File: config.mk
export PLATFORM = ihp-sg13g2
export DESIGN_NAME = vga_timing_gen
export DESIGN_NICKNAME = d
export VERILOG_FILES = /design/src/rtl/vga_timing_gen.sv
export SDC_FILE = /design/constraint.sdc
export NUM_CORES = 1
export LEC_CHECK = 0
export ABC_CLOCK_PERIOD_IN_PS = 1700
export BUFFER_PORTS_ARGS = -buffer_cell sg13g2_buf_2
export CAP_MARGIN = 20
export CORE_MARGIN = 25
export CORE_UTILIZATION = 53
export CTS_BUF_LIST = sg13g2_buf_2
export DETAILED_ROUTE_END_ITERATION = 8
export PLACE_DENSITY_LB_ADDON = 0.3
export SYNTH_ARGS = -nofsm -noshare
export SYNTH_HDL_FRONTEND = slang
export SYNTH_SLANG_ARGS = --single-unit
File: constraint.sdc
create_clock -name Clk -period 1.7 [get_ports Clk]
set_input_delay 0.17 -clock Clk [delete_from_list [all_inputs] [get_ports Clk]]
set_output_delay 0.17 -clock Clk [all_outputs]
set_load 0.01 [all_outputs]
File: src/rtl/vga_timing_gen.sv
// vga_timing_gen
// 640x480 @ 60 Hz VGA raster timing generator running from a 50 MHz system
// clock. A divide-by-two toggle produces the 25 MHz pixel clock. The same
// toggle is used as the pixel enable that steps the horizontal and vertical
// counters.
//
// Ports
//   Clk          in   1  system clock; all logic on its rising edge
//   reset_n      in   1  asynchronous active-low reset
//   vga_clk      out  1  pixel clock, Clk/2
//   hs           out  1  horizontal sync, active-low
//   vs           out  1  vertical sync, active-low
//   blank        out  1  1 = visible pixel, 0 = blanking interval
//   DrawX        out 10  current horizontal pixel count (0..799)
//   DrawY        out 10  current vertical line count (0..524)
//   frame_start  out  1  one-Clk pulse when the raster returns to (0,0)
//   frame_count  out 16  completed-frame counter
//
// Optional feature
//   VGA_FRAME_COUNT_EN  when defined, frame_count increments (wrapping) on
//                       every frame_start. When undefined, frame_count is
//                       tied to zero and no counter is built.
//
// The timing parameters default to standard 640x480 VGA. They are exposed
// so that the raster geometry can be changed without touching the logic.
module vga_timing_gen #(
  parameter int unsigned H_VISIBLE    = 640,
  parameter int unsigned H_SYNC_START = 656,
  parameter int unsigned H_SYNC_END   = 751,
  parameter int unsigned H_TOTAL      = 800,
  parameter int unsigned V_VISIBLE    = 480,
  parameter int unsigned V_SYNC_START = 490,
  parameter int unsigned V_SYNC_END   = 491,
  parameter int unsigned V_TOTAL      = 525
) (
  input  logic        Clk,
  input  logic        reset_n,
  output logic        vga_clk,
  output logic        hs,
  output logic        vs,
  output logic        blank,
  output logic [9:0]  DrawX,
  output logic [9:0]  DrawY,
  output logic        frame_start,
  output logic [15:0] frame_count
);

  localparam logic [9:0] H_LAST = 10'(H_TOTAL - 1);
  localparam logic [9:0] V_LAST = 10'(V_TOTAL - 1);
  localparam logic [9:0] H_VIS  = 10'(H_VISIBLE);
  localparam logic [9:0] H_SS   = 10'(H_SYNC_START);
  localparam logic [9:0] H_SE   = 10'(H_SYNC_END);
  localparam logic [9:0] V_VIS  = 10'(V_VISIBLE);
  localparam logic [9:0] V_SS   = 10'(V_SYNC_START);
  localparam logic [9:0] V_SE   = 10'(V_SYNC_END);

  logic       toggle_q, toggle_d;
  logic [9:0] hc_q, hc_d;
  logic [9:0] vc_q, vc_d;
  logic       hs_q, hs_d;
  logic       vs_q, vs_d;
  logic       blank_q, blank_d;
  logic       frame_start_q, frame_start_d;
  logic       pix_en;
  logic       h_wrap;
  logic       v_wrap;

  // Next-state logic. The sync and blank flags are decoded from the *next*
  // counter values so that all flags land on the same edge as DrawX/DrawY.
  // This keeps the registered outputs aligned with the counters while still
  // avoiding any combinational path from the counters to the pins.
  always_comb begin
    toggle_d      = ~toggle_q;
    pix_en        = toggle_q;
    h_wrap        = (hc_q == H_LAST);
    v_wrap        = (vc_q == V_LAST);
    hc_d          = hc_q;
    vc_d          = vc_q;
    frame_start_d = 1'b0;

    if (pix_en) begin
      if (h_wrap) begin
        hc_d = '0;
        if (v_wrap) begin
          vc_d          = '0;
          frame_start_d = 1'b1;
        end else begin
          vc_d = vc_q + 10'd1;
        end
      end else begin
        hc_d = hc_q + 10'd1;
      end
    end

    hs_d    = ~((hc_d >= H_SS) && (hc_d <= H_SE));
    vs_d    = ~((vc_d >= V_SS) && (vc_d <= V_SE));
    blank_d = (hc_d < H_VIS) && (vc_d < V_VIS);
  end

  // Raster state. Reset puts the raster at (0,0) with the syncs idle and
  // blanking asserted. The first edge after release then raises blank,
  // because (0,0) is a visible pixel.
  always_ff @(posedge Clk or negedge reset_n) begin
    if (!reset_n) begin
      toggle_q      <= 1'b0;
      hc_q          <= '0;
      vc_q          <= '0;
      hs_q          <= 1'b1;
      vs_q          <= 1'b1;
      blank_q       <= 1'b0;
      frame_start_q <= 1'b0;
    end else begin
      toggle_q      <= toggle_d;
      hc_q          <= hc_d;
      vc_q          <= vc_d;
      hs_q          <= hs_d;
      vs_q          <= vs_d;
      blank_q       <= blank_d;
      frame_start_q <= frame_start_d;
    end
  end

`ifdef VGA_FRAME_COUNT_EN
  logic [15:0] frame_count_q, frame_count_d;

  // The frame counter steps on the same edge that raises frame_start and
  // wraps naturally at 16 bits.
  always_comb begin
    frame_count_d = frame_count_q;
    if (frame_start_d) begin
      frame_count_d = frame_count_q + 16'd1;
    end
  end

  always_ff @(posedge Clk or negedge reset_n) begin
    if (!reset_n) begin
      frame_count_q <= '0;
    end else begin
      frame_count_q <= frame_count_d;
    end
  end

  assign frame_count = frame_count_q;
`else
  assign frame_count = '0;
`endif

  assign vga_clk     = toggle_q;
  assign hs          = hs_q;
  assign vs          = vs_q;
  assign blank       = blank_q;
  assign DrawX       = hc_q;
  assign DrawY       = vc_q;
  assign frame_start = frame_start_q;

endmodule

==> results of run 1 <==
worst max-delay path: cells and delay by family (launching register included):
family                 cells  cell delay [ps]
DFF                        1              250
buffers and inverters      1               40
and+or+nand+nor            4              930
AOI/OAI and AO/OA          2              130
final timing paths:
| kind | from | to | slack (ps) | depth (start not counted) |
|---|---|---|---|---|
| worst max-delay path | vga_clk | blank | 230 | 7 |
| worst min-delay path | reset_n | DrawX[7] | 170 | 1 |
| worst max register to register | vga_clk | blank | 230 | 7 |
| worst min register to register | DrawX[2] | DrawX[2] | 310 | 1 |
| max in group asynchronous | reset_n | DrawY[7] | 1110 | 3 |
| min in group Clk | DrawX[2] | DrawX[2] | 310 | 1 |
state kept, by name, summed over array words and instances (netlist names):
name	count
DrawX	10
DrawY	10
blank	1
frame_start	1
hs	1
vga_clk	1
vs	1
final cells by class:
cell class,count,area (µm²)
multi-input cells,82,882
clock buffers,5,45.4
fillers,243,1610
tie cells,16,116
repair buffers,31,272
flip-flops and latches,25,1220
inverters,11,61.7
clock inverters,3,16.3
metrics by stage:
stage | hold WS [ps] | std cells | setup WS (ps) | power [mW]
after floorplan | 267 | 153 | 432 | 0.805
after global placement | 283 | 165 | 308 | 0.807
after detailed placement | 287 | 165 | 257 | 0.807
after CTS | 175 | 173 | 214 | 0.985
after global routing | 148 | 173 | 28.4 | 1.01
final | 173 | 173 | 227 | 0.983
cells by family after synthesis:
logic type / count (synthesis) / share of synthesized area [%]
flops: 25 / 52.5
xor+xnor: 14 / 8.72
buf+inv: 30 / 9.34
other cells: 1 / 0.311
mux: 1 / 0.778
compound gates: 14 / 5.83
simple gates: 53 / 22.5
cells in the mapped netlist:
| library cell | count |
|---|---|
| sg13g2_a21oi_1 | 5 |
| sg13g2_a221oi_1 | 1 |
| sg13g2_a22oi_1 | 2 |
| sg13g2_and2_1 | 1 |
| sg13g2_and3_1 | 4 |
| sg13g2_and4_1 | 1 |
| sg13g2_and4_2 | 1 |
| sg13g2_buf_1 | 17 |
| sg13g2_buf_2 | 1 |
| sg13g2_buf_8 | 1 |
| sg13g2_dfrbpq_1 | 25 |
| sg13g2_inv_1 | 10 |
| sg13g2_inv_2 | 1 |
| sg13g2_mux2_1 | 1 |
| sg13g2_nand2_1 | 11 |
| sg13g2_nand2b_1 | 2 |
| sg13g2_nand3_1 | 7 |
| sg13g2_nand3b_1 | 1 |
| sg13g2_nand4_1 | 4 |
| sg13g2_nor2_1 | 4 |
| sg13g2_nor2_2 | 1 |
| sg13g2_nor2b_1 | 3 |
| sg13g2_nor3_1 | 4 |
| sg13g2_nor3_2 | 1 |
| sg13g2_nor4_1 | 4 |
| sg13g2_nor4_2 | 1 |
| sg13g2_o21ai_1 | 6 |
| sg13g2_or2_1 | 2 |
| sg13g2_or3_1 | 1 |
| sg13g2_tielo | 1 |
| sg13g2_xnor2_1 | 10 |
| sg13g2_xor2_1 | 4 |
per-layer routing:
layer	wire length, µm	vias to the layer above	GRT usage, %
Metal1	-	518	-
Metal2	2400	452	11.8
Metal3	1990	16	7.31
Metal4	57	0	0
Metal5	0	-	0
where the power goes:
part	internal (mW)	switching, mW
Sequential	0.774	0
Combinational	0.00200	0.0172
Clock	0.0644	0.125
Total	0.840	0.142
cells in the final DEF, fill, tap and decap left out, drive strengths merged, types with 2 or more instances in the layout:
master	count
a21oi	5
a22oi	2
and3	4
and4	2
buf	36
dfrbpq	25
inv	14
nand2	11
nand2b	2
nand3	7
nand4	4
nor2	5
nor2b	3
nor3	5
nor4	5
o21ai	6
or2	2
tielo	16
xnor2	10
xor2	4
==> results.sh, run 1 <==
export IMPL_drt_pre_antenna_iters=4
export IMPL_finalSetupViolations=0
export IMPL_cts_resized_gates=0
export IMPL_top_cell_type_s_share_of_synthesized_area_pct=52.5
export IMPL_design_die_area_mm2=0.0135
export IMPL_hold_viol_final=0
export IMPL_synth_cell_area_mm2=0.00233
export IMPL_final_layout_size_suffix_gt1_share_pct=20.8
export IMPL_pleak_nw=106
export IMPL_max_freq_ghz=0.679
export IMPL_cts_repair_timing_setup_buffer_count=0
export IMPL_final_core_util_pct=62.0
export IMPL_timing_final_max_slew_violations=0
export IMPL_cts_num_sinks=25
export IMPL_wl_per_cell_um=25.7
export IMPL_remaining_drc_errors=0
export IMPL_port_buffers=26
export IMPL_dpl_cell_area_mm2=0.00256
export IMPL_gp_routability_congestion=0.511
export IMPL_rows=17
export IMPL_clock_path_buffers=2
export IMPL_rsz0062_at_grt="no"
export IMPL_core_area_mm2=0.00423
export IMPL_yosys_register_bits=25
export IMPL_crit_path_start_kind="flop"
export IMPL_final_design_area_no_fill_mm2=0.00262
export IMPL_tightestPinTransition_ps=292
export IMPL_post_synth_top_area_cell="sg13g2_dfrbpq_1"
export IMPL_numCtsBuffers=5
export IMPL_critical_path_cell_chain="and4_2 > and3_1 > nand3b_1 > nor4_1 > a21oi_1 > inv_2 > a221oi_1"
export IMPL_pins_over_their_fanout_limit=0
export IMPL_maximum_number_of_pins_on_one_net_before_global_route_repair=9
export IMPL_initial_utilization_pct=55.2
export IMPL_endpoint_kind="flop"
export IMPL_crit_path_max_fanout=8
export IMPL_yosys_warnings=1
export IMPL_cts_tree="built"
export IMPL_antenna_diode_count=0
export IMPL_hold_class="in -> async"
export IMPL_clk_latency_worst_skew_pair_ps=210
export IMPL_cap_viol_max_count=0
export IMPL_cts_max_level=2
export IMPL_ctsRootBufferMaster="sg13g2_buf_2"
export IMPL_ant_nets=0
export IMPL_place_detailed_hpwl_um=3590
export IMPL_finish_net_count=174
export IMPL_cts_clk_slew_worst_paths_ps=70
export IMPL_initial_antenna_violation_count=0
export IMPL_io_pins=43
export IMPL_status="finished, final reports clean"
export IMPL_worst_clock_skew_ps=5.81
export IMPL_post_synth_inst_count=138
export IMPL_grt_remaining_overflow=0
export IMPL_synth_sequential_area_ratio_pct=52.5
export IMPL_cp_data_arrival_time_ps=1560
export IMPL_crit_path_max_incr_delay_ps=250
export IMPL_syn_avg_cell_area_um2=16.9
export IMPL_fp_dieW_um=116
export IMPL_path_class="reg -> reg"
export IMPL_grt_pass1_vias=1008
export IMPL_vias_per_cell=5.70
export IMPL_slowest_stage="sg13g2_dfrbpq_1"
export IMPL_finalCriticalPeriod_ps=1470
export IMPL_synth_area_top_cells="sg13g2_dfrbpq_1 53%, sg13g2_xnor2_1 6.2%, sg13g2_buf_1 5.3%"
export IMPL_global_route_usage_total_pct=4.66
export IMPL_holdBufCountCts=0
export IMPL_route_vias_total=986
export IMPL_drt_iter0_drc=69
export IMPL_synth_cell_type_count=32
export IMPL_total_negative_setup_slack_ps=0
export IMPL_well_tap_count=0
export IMPL_die_height_um=116
export IMPL_routed_wl_um=4440
export IMPL_vdd_drop_max_v=0.00163
export IMPL_global_route_wire_length_before_repair_um=6860
export IMPL_cp_data_required_time_ps=1780
export IMPL_flow_area_growth_from_synthesis_pct=12.3
export IMPL_final_min_period_over_clock_period_pct=86.6
export IMPL_timing_max_slew_rel_slack_pct=88.3
export IMPL_power_per_cell_area_mw_per_mm2=375
(Power assumes the default switching activity.)
==> run 2: changes to the inputs <==
--- a/config.mk
+++ b/config.mk
@@ -9,10 +9,11 @@
 export BUFFER_PORTS_ARGS = -buffer_cell sg13g2_buf_2
 export CAP_MARGIN = 20
 export CORE_MARGIN = 25
-export CORE_UTILIZATION = 53
-export CTS_BUF_LIST = sg13g2_buf_2
+export CORE_UTILIZATION = 51
+export CTS_BUF_LIST = sg13g2_buf_16
 export DETAILED_ROUTE_END_ITERATION = 8
-export PLACE_DENSITY_LB_ADDON = 0.3
+export PLACE_DENSITY = 0.77
+export SKIP_LAST_GASP = 1
 export SYNTH_ARGS = -nofsm -noshare
 export SYNTH_HDL_FRONTEND = slang
 export SYNTH_SLANG_ARGS = --single-unit
==> run 2 against run 1 <==
  * Cell count stayed put
  * First-iteration DRC count is 8.7% lower
  * Clock power grew to 3.2 times the previous value
  * Via count is 1.0% higher
  * Critical path depth stayed put
  * Fmax is 3.3% lower
  * Register-to-register slack worse by 50 ps
  * Clock skew is 4.4 ps lower
  * Global-route usage is 0.096 points higher
  * Worst hold slack better by 93 ps
  * Largest cell class unchanged
==> results.sh, run 2 (synthesized netlist as in run 1, its figures left out) <==
export IMPL_status="finished, final reports clean"
export IMPL_ctsRootBufferMaster="sg13g2_buf_16"
export IMPL_holdBufCountCts=0
export IMPL_initial_antenna_violation_count=0
export IMPL_timing_rr_end="blank"
export IMPL_maximum_number_of_pins_on_one_net_before_global_route_repair=9
export IMPL_ant_nets=0
export IMPL_well_tap_count=0
export IMPL_global_route_wire_length_before_repair_um=6980
export IMPL_layout_common_cells="26 x sg13g2_buf_2, 25 x sg13g2_dfrbpq_1, 16 x sg13g2_tielo, 13 x sg13g2_inv_1, 11 x sg13g2_nand2_1"
export IMPL_endpoint_kind="flop"
export IMPL_power_per_cell_area_mw_per_mm2=503
export IMPL_tightestPinTransition_ps=301
export IMPL_vias_per_cell=5.76
export IMPL_rsz0062_at_grt="no"
export IMPL_final_layout_size_suffix_gt1_share_pct=20.8
export IMPL_power_frac_clock_pct=43.0
export IMPL_die_height_um=118
export IMPL_initial_utilization_pct=54.4
export IMPL_power_switching_mw=0.190
export IMPL_pleak_nw=109
export IMPL_antenna_diode_count=0
export IMPL_rows=17
export IMPL_crit_path_start_kind="flop"
export IMPL_io_pins=43
export IMPL_numCtsBuffers=5
export IMPL_finalSetupViolations=0
export IMPL_fp_dieW_um=118
export IMPL_core_area_mm2=0.00429
export IMPL_cp_data_required_time_ps=1680
export IMPL_worst_clock_skew_ps=1.45
export IMPL_fillerInstances=223
export IMPL_grt_use_metal4_pct=0
export IMPL_place_detailed_hpwl_um=3640
export IMPL_final_min_period_over_clock_period_pct=89.6
export IMPL_timing_final_max_slew_violations=0
export IMPL_cts_num_sinks=25
export IMPL_busiest_layer="Metal2"
export IMPL_cts_max_level=2
export IMPL_hold_viol_final=0
export IMPL_worst_r2r_cell_count=7
export IMPL_clock_path_buffers=2
export IMPL_path_class="reg -> reg"
export IMPL_regToRegSetupSlack_ps=180
export IMPL_total_negative_setup_slack_ps=0
export IMPL_globalRoutemetal2Util_pct=11.6
export IMPL_wl_per_cell_um=26.9
export IMPL_vdd_drop_max_v=0.00201
export IMPL_timing_max_slew_rel_slack_pct=88.0
export IMPL_grt_use_metal3_pct=7.79
export IMPL_route_vias_total=996
export IMPL_hold_class="in -> async"
export IMPL_routed_wl_um=4660
export IMPL_cts_resized_gates=0
export IMPL_drt_pre_antenna_iters=4
export IMPL_drt_iter0_drc=63
export IMPL_grt_remaining_overflow=0
export IMPL_cellInternalPower_mw=1.22
export IMPL_grt_pass1_vias=1030
export IMPL_gp_routability_congestion=0.568
export IMPL_cts_tree="built"
export IMPL_max_freq_ghz=0.656
export IMPL_design_die_area_mm2=0.0138
export IMPL_global_route_usage_total_pct=4.75
export IMPL_startpoint="vga_clk"
export IMPL_pins_over_their_fanout_limit=0
export IMPL_finalCriticalPeriod_ps=1520
export IMPL_final_design_area_no_fill_mm2=0.00280
export IMPL_cts_repair_timing_setup_buffer_count=0
export IMPL_cts_clk_slew_worst_paths_ps=20
export IMPL_cap_viol_max_count=0
export IMPL_clk_latency_worst_skew_pair_ps=130
export IMPL_seqPwrFrac_pct=55.7
export IMPL_power_share_combinational_pct=1.3
export IMPL_worst_r2r_startpoint="vga_clk"
export IMPL_final_common_cell="sg13g2_buf_2"
export IMPL_flow_area_growth_from_synthesis_pct=20.1
export IMPL_power_switching_fraction_pct=13.5
export IMPL_port_buffers=26
export IMPL_crit_path_max_fanout=8
export IMPL_finish_net_count=174
export IMPL_hold_worst_slack_ps=266
export IMPL_dpl_cell_area_mm2=0.00256
export IMPL_cp_data_arrival_time_ps=1510
export IMPL_remaining_drc_errors=0
-- run 2: cell types whose count changed in the layout (fill, tap and decap cells not counted) --
cell and delta:
sg13g2_buf_16 +5, sg13g2_buf_2 -5
-- run 2: worst max-delay path by stage --
stage	end	slack, ps	cells past startpoint
2_1_floorplan	vs	430	7
3_3_place_gp	vs	300	6
3_5_place_dp	vs	240	6
4_1_cts	blank	190	7
5_1_grt	blank	50	7
6_report	blank	180	7
-- run 2: metal layers --
| metal | share of wire (%) | wire length [µm] | up-vias |
|---|---|---|---|
| Metal1 | - | - | 520 |
| Metal2 | 52 | 2440 | 462 |
| Metal3 | 47 | 2170 | 14 |
| Metal4 | 1.1 | 50 | 0 |
| Metal5 | 0 | 0 | - |
-- run 2: per-stage QoR --
step                      cells  total power [mW]  utilization [%]  worst slack (ps)
after floorplan             153             0.805                -               432
after global routing        173              1.44             65.3              48.2
final                       173              1.41             65.3               177
after detailed placement    165             0.807             59.6               239
after CTS                   173              1.41             65.3               192
after global placement      165             0.806             59.6               300
-- run 2: power groups by stage --
stage	Combinational, mW	Clock, mW	Sequential [mW]
floorplan	0.0139	0	0.791
global placement	0.0161	0	0.790
detailed placement	0.0165	0	0.790
CTS	0.0165	0.611	0.785
global route	0.0217	0.634	0.784
finish	0.0187	0.606	0.785
-- run 2: worst max-delay path: stages (launching register included) --
cell             delay, ps
sg13g2_dfrbpq_1        240
sg13g2_and4_2          250
sg13g2_nand3_1         280
sg13g2_nor3_2          210
sg13g2_nand2_1         110
sg13g2_a21oi_1         140
sg13g2_inv_2            50
sg13g2_a221oi_1        100
-- run 2: cell type report --
class	count	area (µm²)	share of cell area, %
Inverter	11	61.7	2.20
Timing Repair Buffer	31	272	9.72
Sequential cell	25	1220	43.7
Clock buffer	5	227	8.10
Clock inverter	3	16.3	0.583
Tie cell	16	116	4.15
Multi-Input combinational cell	82	882	31.5
==> run 3: changes to the inputs <==
--- a/config.mk
+++ b/config.mk
@@ -5,14 +5,15 @@
 export SDC_FILE = /design/constraint.sdc
 export NUM_CORES = 1
 export LEC_CHECK = 0
+export ABC_AREA = 1
 export ABC_CLOCK_PERIOD_IN_PS = 1700
 export BUFFER_PORTS_ARGS = -buffer_cell sg13g2_buf_2
 export CAP_MARGIN = 20
 export CORE_MARGIN = 25
-export CORE_UTILIZATION = 51
+export CORE_UTILIZATION = 52
 export CTS_BUF_LIST = sg13g2_buf_16
 export DETAILED_ROUTE_END_ITERATION = 8
-export PLACE_DENSITY = 0.77
+export PLACE_DENSITY = 0.87
 export SKIP_LAST_GASP = 1
 export SYNTH_ARGS = -nofsm -noshare
 export SYNTH_HDL_FRONTEND = slang
==> run 3 against run 2 <==
  * Non-clock buffer count down 2
  * Count of clock-buffer cells in the layout unchanged
  * Design area up 7.3%
  * Utilization increased by 2.8 points
  * Via count grew 14%
  * Die area rose by 3.1%
  * Area after synthesis grew 7.5%
  * Setup slack better by 230 ps
  * Cell count grew 25%
  * Clock skew barely moved
  * Critical path type unchanged
==> results.sh, run 3 <==
export IMPL_status="finished, final reports clean"
export IMPL_tightestPinTransition_ps=253
export IMPL_hold_viol_final=0
export IMPL_fp_dieW_um=119
export IMPL_initial_utilization_pct=56.8
export IMPL_finalCriticalPeriod_ps=1290
export IMPL_die_height_um=119
export IMPL_grt_remaining_overflow=0
export IMPL_synth_cell_type_count=23
export IMPL_routedLengthmetal2_um=2450
export IMPL_power_per_cell_area_mw_per_mm2=469
export IMPL_cts_num_sinks=25
export IMPL_finalSetupViolations=0
export IMPL_flow_area_growth_from_synthesis_pct=19.8
export IMPL_ant_nets=0
export IMPL_yosys_register_bits=25
export IMPL_routed_wl_metal3_um=2020
export IMPL_area_sequential_mm2=0.00122
export IMPL_route_vias_total=1137
export IMPL_vdd_drop_max_v=0.00421
export IMPL_drt_iter0_drc=90
export IMPL_fillerInstances=210
export IMPL_synth_area_top_cells="sg13g2_dfrbpq_1 49%, sg13g2_nand2_1 9.3%, sg13g2_nor2_1 6.7%"
export IMPL_cap_viol_max_count=0
export IMPL_finish_net_count=218
export IMPL_total_negative_setup_slack_ps=0
export IMPL_grt_pass1_vias=1115
export IMPL_well_tap_count=0
export IMPL_cts_max_level=2
export IMPL_final_design_area_no_fill_mm2=0.00300
export IMPL_core_area_mm2=0.00441
export IMPL_rsz0062_at_grt="no"
export IMPL_synth_sequential_area_ratio_pct=48.8
export IMPL_clk_latency_worst_skew_pair_ps=140
export IMPL_io_pins=43
export IMPL_syn_avg_cell_area_um2=13.9
export IMPL_global_route_usage_total_pct=4.67
export IMPL_numCtsBuffers=5
export IMPL_yosys_most_used_dff="sg13g2_dfrbpq_1"
export IMPL_synth_top_cells_by_count="32 x sg13g2_nand2_1, 25 x sg13g2_dfrbpq_1, 23 x sg13g2_nor2_1"
export IMPL_synth_cell_area_mm2=0.00251
export IMPL_p_total_mw=1.41
export IMPL_drt_pre_antenna_iters=4
export IMPL_clock_path_buffers=2
export IMPL_final_min_period_over_clock_period_pct=76.0
export IMPL_vias_per_cell=5.24
export IMPL_fin_cells=217
export IMPL_cts_tree="built"
export IMPL_place_detailed_hpwl_um=3660
export IMPL_dp_cells=209
export IMPL_final_common_cell="sg13g2_nand2_1"
export IMPL_post_synth_inst_count=181
export IMPL_worst_clock_skew_ps=1.42
export IMPL_gp_routability_congestion=0.502
export IMPL_global_route_wire_length_before_repair_um=7150
export IMPL_metal4WireLength_um=167
export IMPL_initial_antenna_violation_count=0
export IMPL_yosys_warnings=1
export IMPL_synth_most_common_cell="sg13g2_nand2_1"
export IMPL_rows=17
export IMPL_max_freq_ghz=0.774
export IMPL_pleak_nw=106
export IMPL_post_synth_top_area_cell="sg13g2_dfrbpq_1"
export IMPL_cp_data_required_time_ps=1720
export IMPL_multiInputGateArea_mm2=0.00103
export IMPL_cts_repair_timing_setup_buffer_count=0
export IMPL_crit_path_max_fanout=6
export IMPL_cts_resized_gates=0
export IMPL_port_buffers=26
export IMPL_timing_final_max_slew_violations=0
export IMPL_timing_max_slew_rel_slack_pct=89.9
export IMPL_design_die_area_mm2=0.0143
export IMPL_endpoint_kind="flop"
export IMPL_antenna_diode_count=0
export IMPL_holdBufCountCts=0
export IMPL_hold_class="in -> async"
export IMPL_hold_worst_slack_ps=248
export IMPL_pins_over_their_fanout_limit=0
export IMPL_layout_common_cells="32 x sg13g2_nand2_1, 27 x sg13g2_buf_2, 25 x sg13g2_dfrbpq_1, 25 x sg13g2_inv_1, 23 x sg13g2_nor2_1"
export IMPL_routed_wl_um=4640
export IMPL_remaining_drc_errors=0
export IMPL_path_class="reg -> reg"
export IMPL_ctsRootBufferMaster="sg13g2_buf_16"
export IMPL_dpl_cell_area_mm2=0.00276
export IMPL_crit_path_start_kind="flop"
export IMPL_cp_data_arrival_time_ps=1310
export IMPL_wl_per_cell_um=21.4
export IMPL_top_cell_type_s_share_of_synthesized_area_pct=48.8
export IMPL_maximum_number_of_pins_on_one_net_before_global_route_repair=9
export IMPL_final_layout_size_suffix_gt1_share_pct=20.3
export IMPL_cts_clk_slew_worst_paths_ps=20
run 3: changes by cell type in the layout (fill, tap and decap cells not counted), sizes merged, moves of 3 or more:
cell,previous run,this run
and3,4,0
nand3,7,15
xnor2,10,7
nand2,11,35
nor2,5,28
nand2b,2,6
inv,14,27
nor4,5,1
xor2,4,1
o21ai,6,3
run 3: metrics by stage:
stage               util, %  worst slack (ps)
detailed placement     62.6               422
finish                 68.1               407
global route           68.1               242
floorplan                 -               580
CTS                    68.1               399
global placement       62.6               437
run 3: cells by family (layout without fill, tap and decap cells):
group	count (synthesis)	count (layout)	share of synthesized area, %
AO/OA/AOI/OAI	7	7	2.68
other	1	16	0.289
AND/OR/NAND/NOR	100	100	33.6
XOR/XNOR	8	8	4.63
flip-flops	25	25	48.8
buffers and inverters	40	61	9.99
run 3: routing by layer:
| layer | track usage (%) | vias to the layer above | share of wire (%) |
|---|---|---|---|
| Metal1 | - | 622 | - |
| Metal5 | 0 | - | 0 |
| Metal2 | 12.4 | 490 | 53 |
| Metal4 | 0.198 | 0 | 3.6 |
| Metal3 | 6.81 | 25 | 44 |
run 3: critical path: stages, from the launching register on:
cell and delay, ps:
sg13g2_dfrbpq_1 250, sg13g2_nand2_2 110, sg13g2_nor2_2 120, sg13g2_nand4_1 250, sg13g2_o21ai_1 210, sg13g2_nand3_1 140
sg13g2_nand2_1 60, sg13g2_nor2_2 30
run 3: layout make-up:
| cell class | count | area share, % |
|---|---|---|
| Clock inverter | 3 | 0.544 |
| Clock buffer | 5 | 7.55 |
| Multi-Input combinational cell | 115 | 34.1 |
| Tie cell | 16 | 3.87 |
| Sequential cell | 25 | 40.8 |
| Timing Repair Buffer | 29 | 8.64 |
| Inverter | 24 | 4.47 |
run 3: report_power, final:
part	internal (mW)	switching, mW	total, mW
clock	0.433	0.172	0.605
combinational	0.00191	0.0162	0.0181
sequential	0.785	0	0.785
total	1.22	0.188	1.41
run 3: final timing paths:
check                           startpoint  endpoint  slack [ps]  cells past startpoint
worst min register to register    DrawX[2]  DrawX[2]         320                      2
min in group Clk                  DrawX[2]  DrawX[2]         320                      2
max in group asynchronous          reset_n   vga_clk        1040                      3
worst min-delay path               reset_n  DrawX[7]         250                      1
worst max register to register     vga_clk     blank         410                      7
worst max-delay path               vga_clk     blank         410                      7
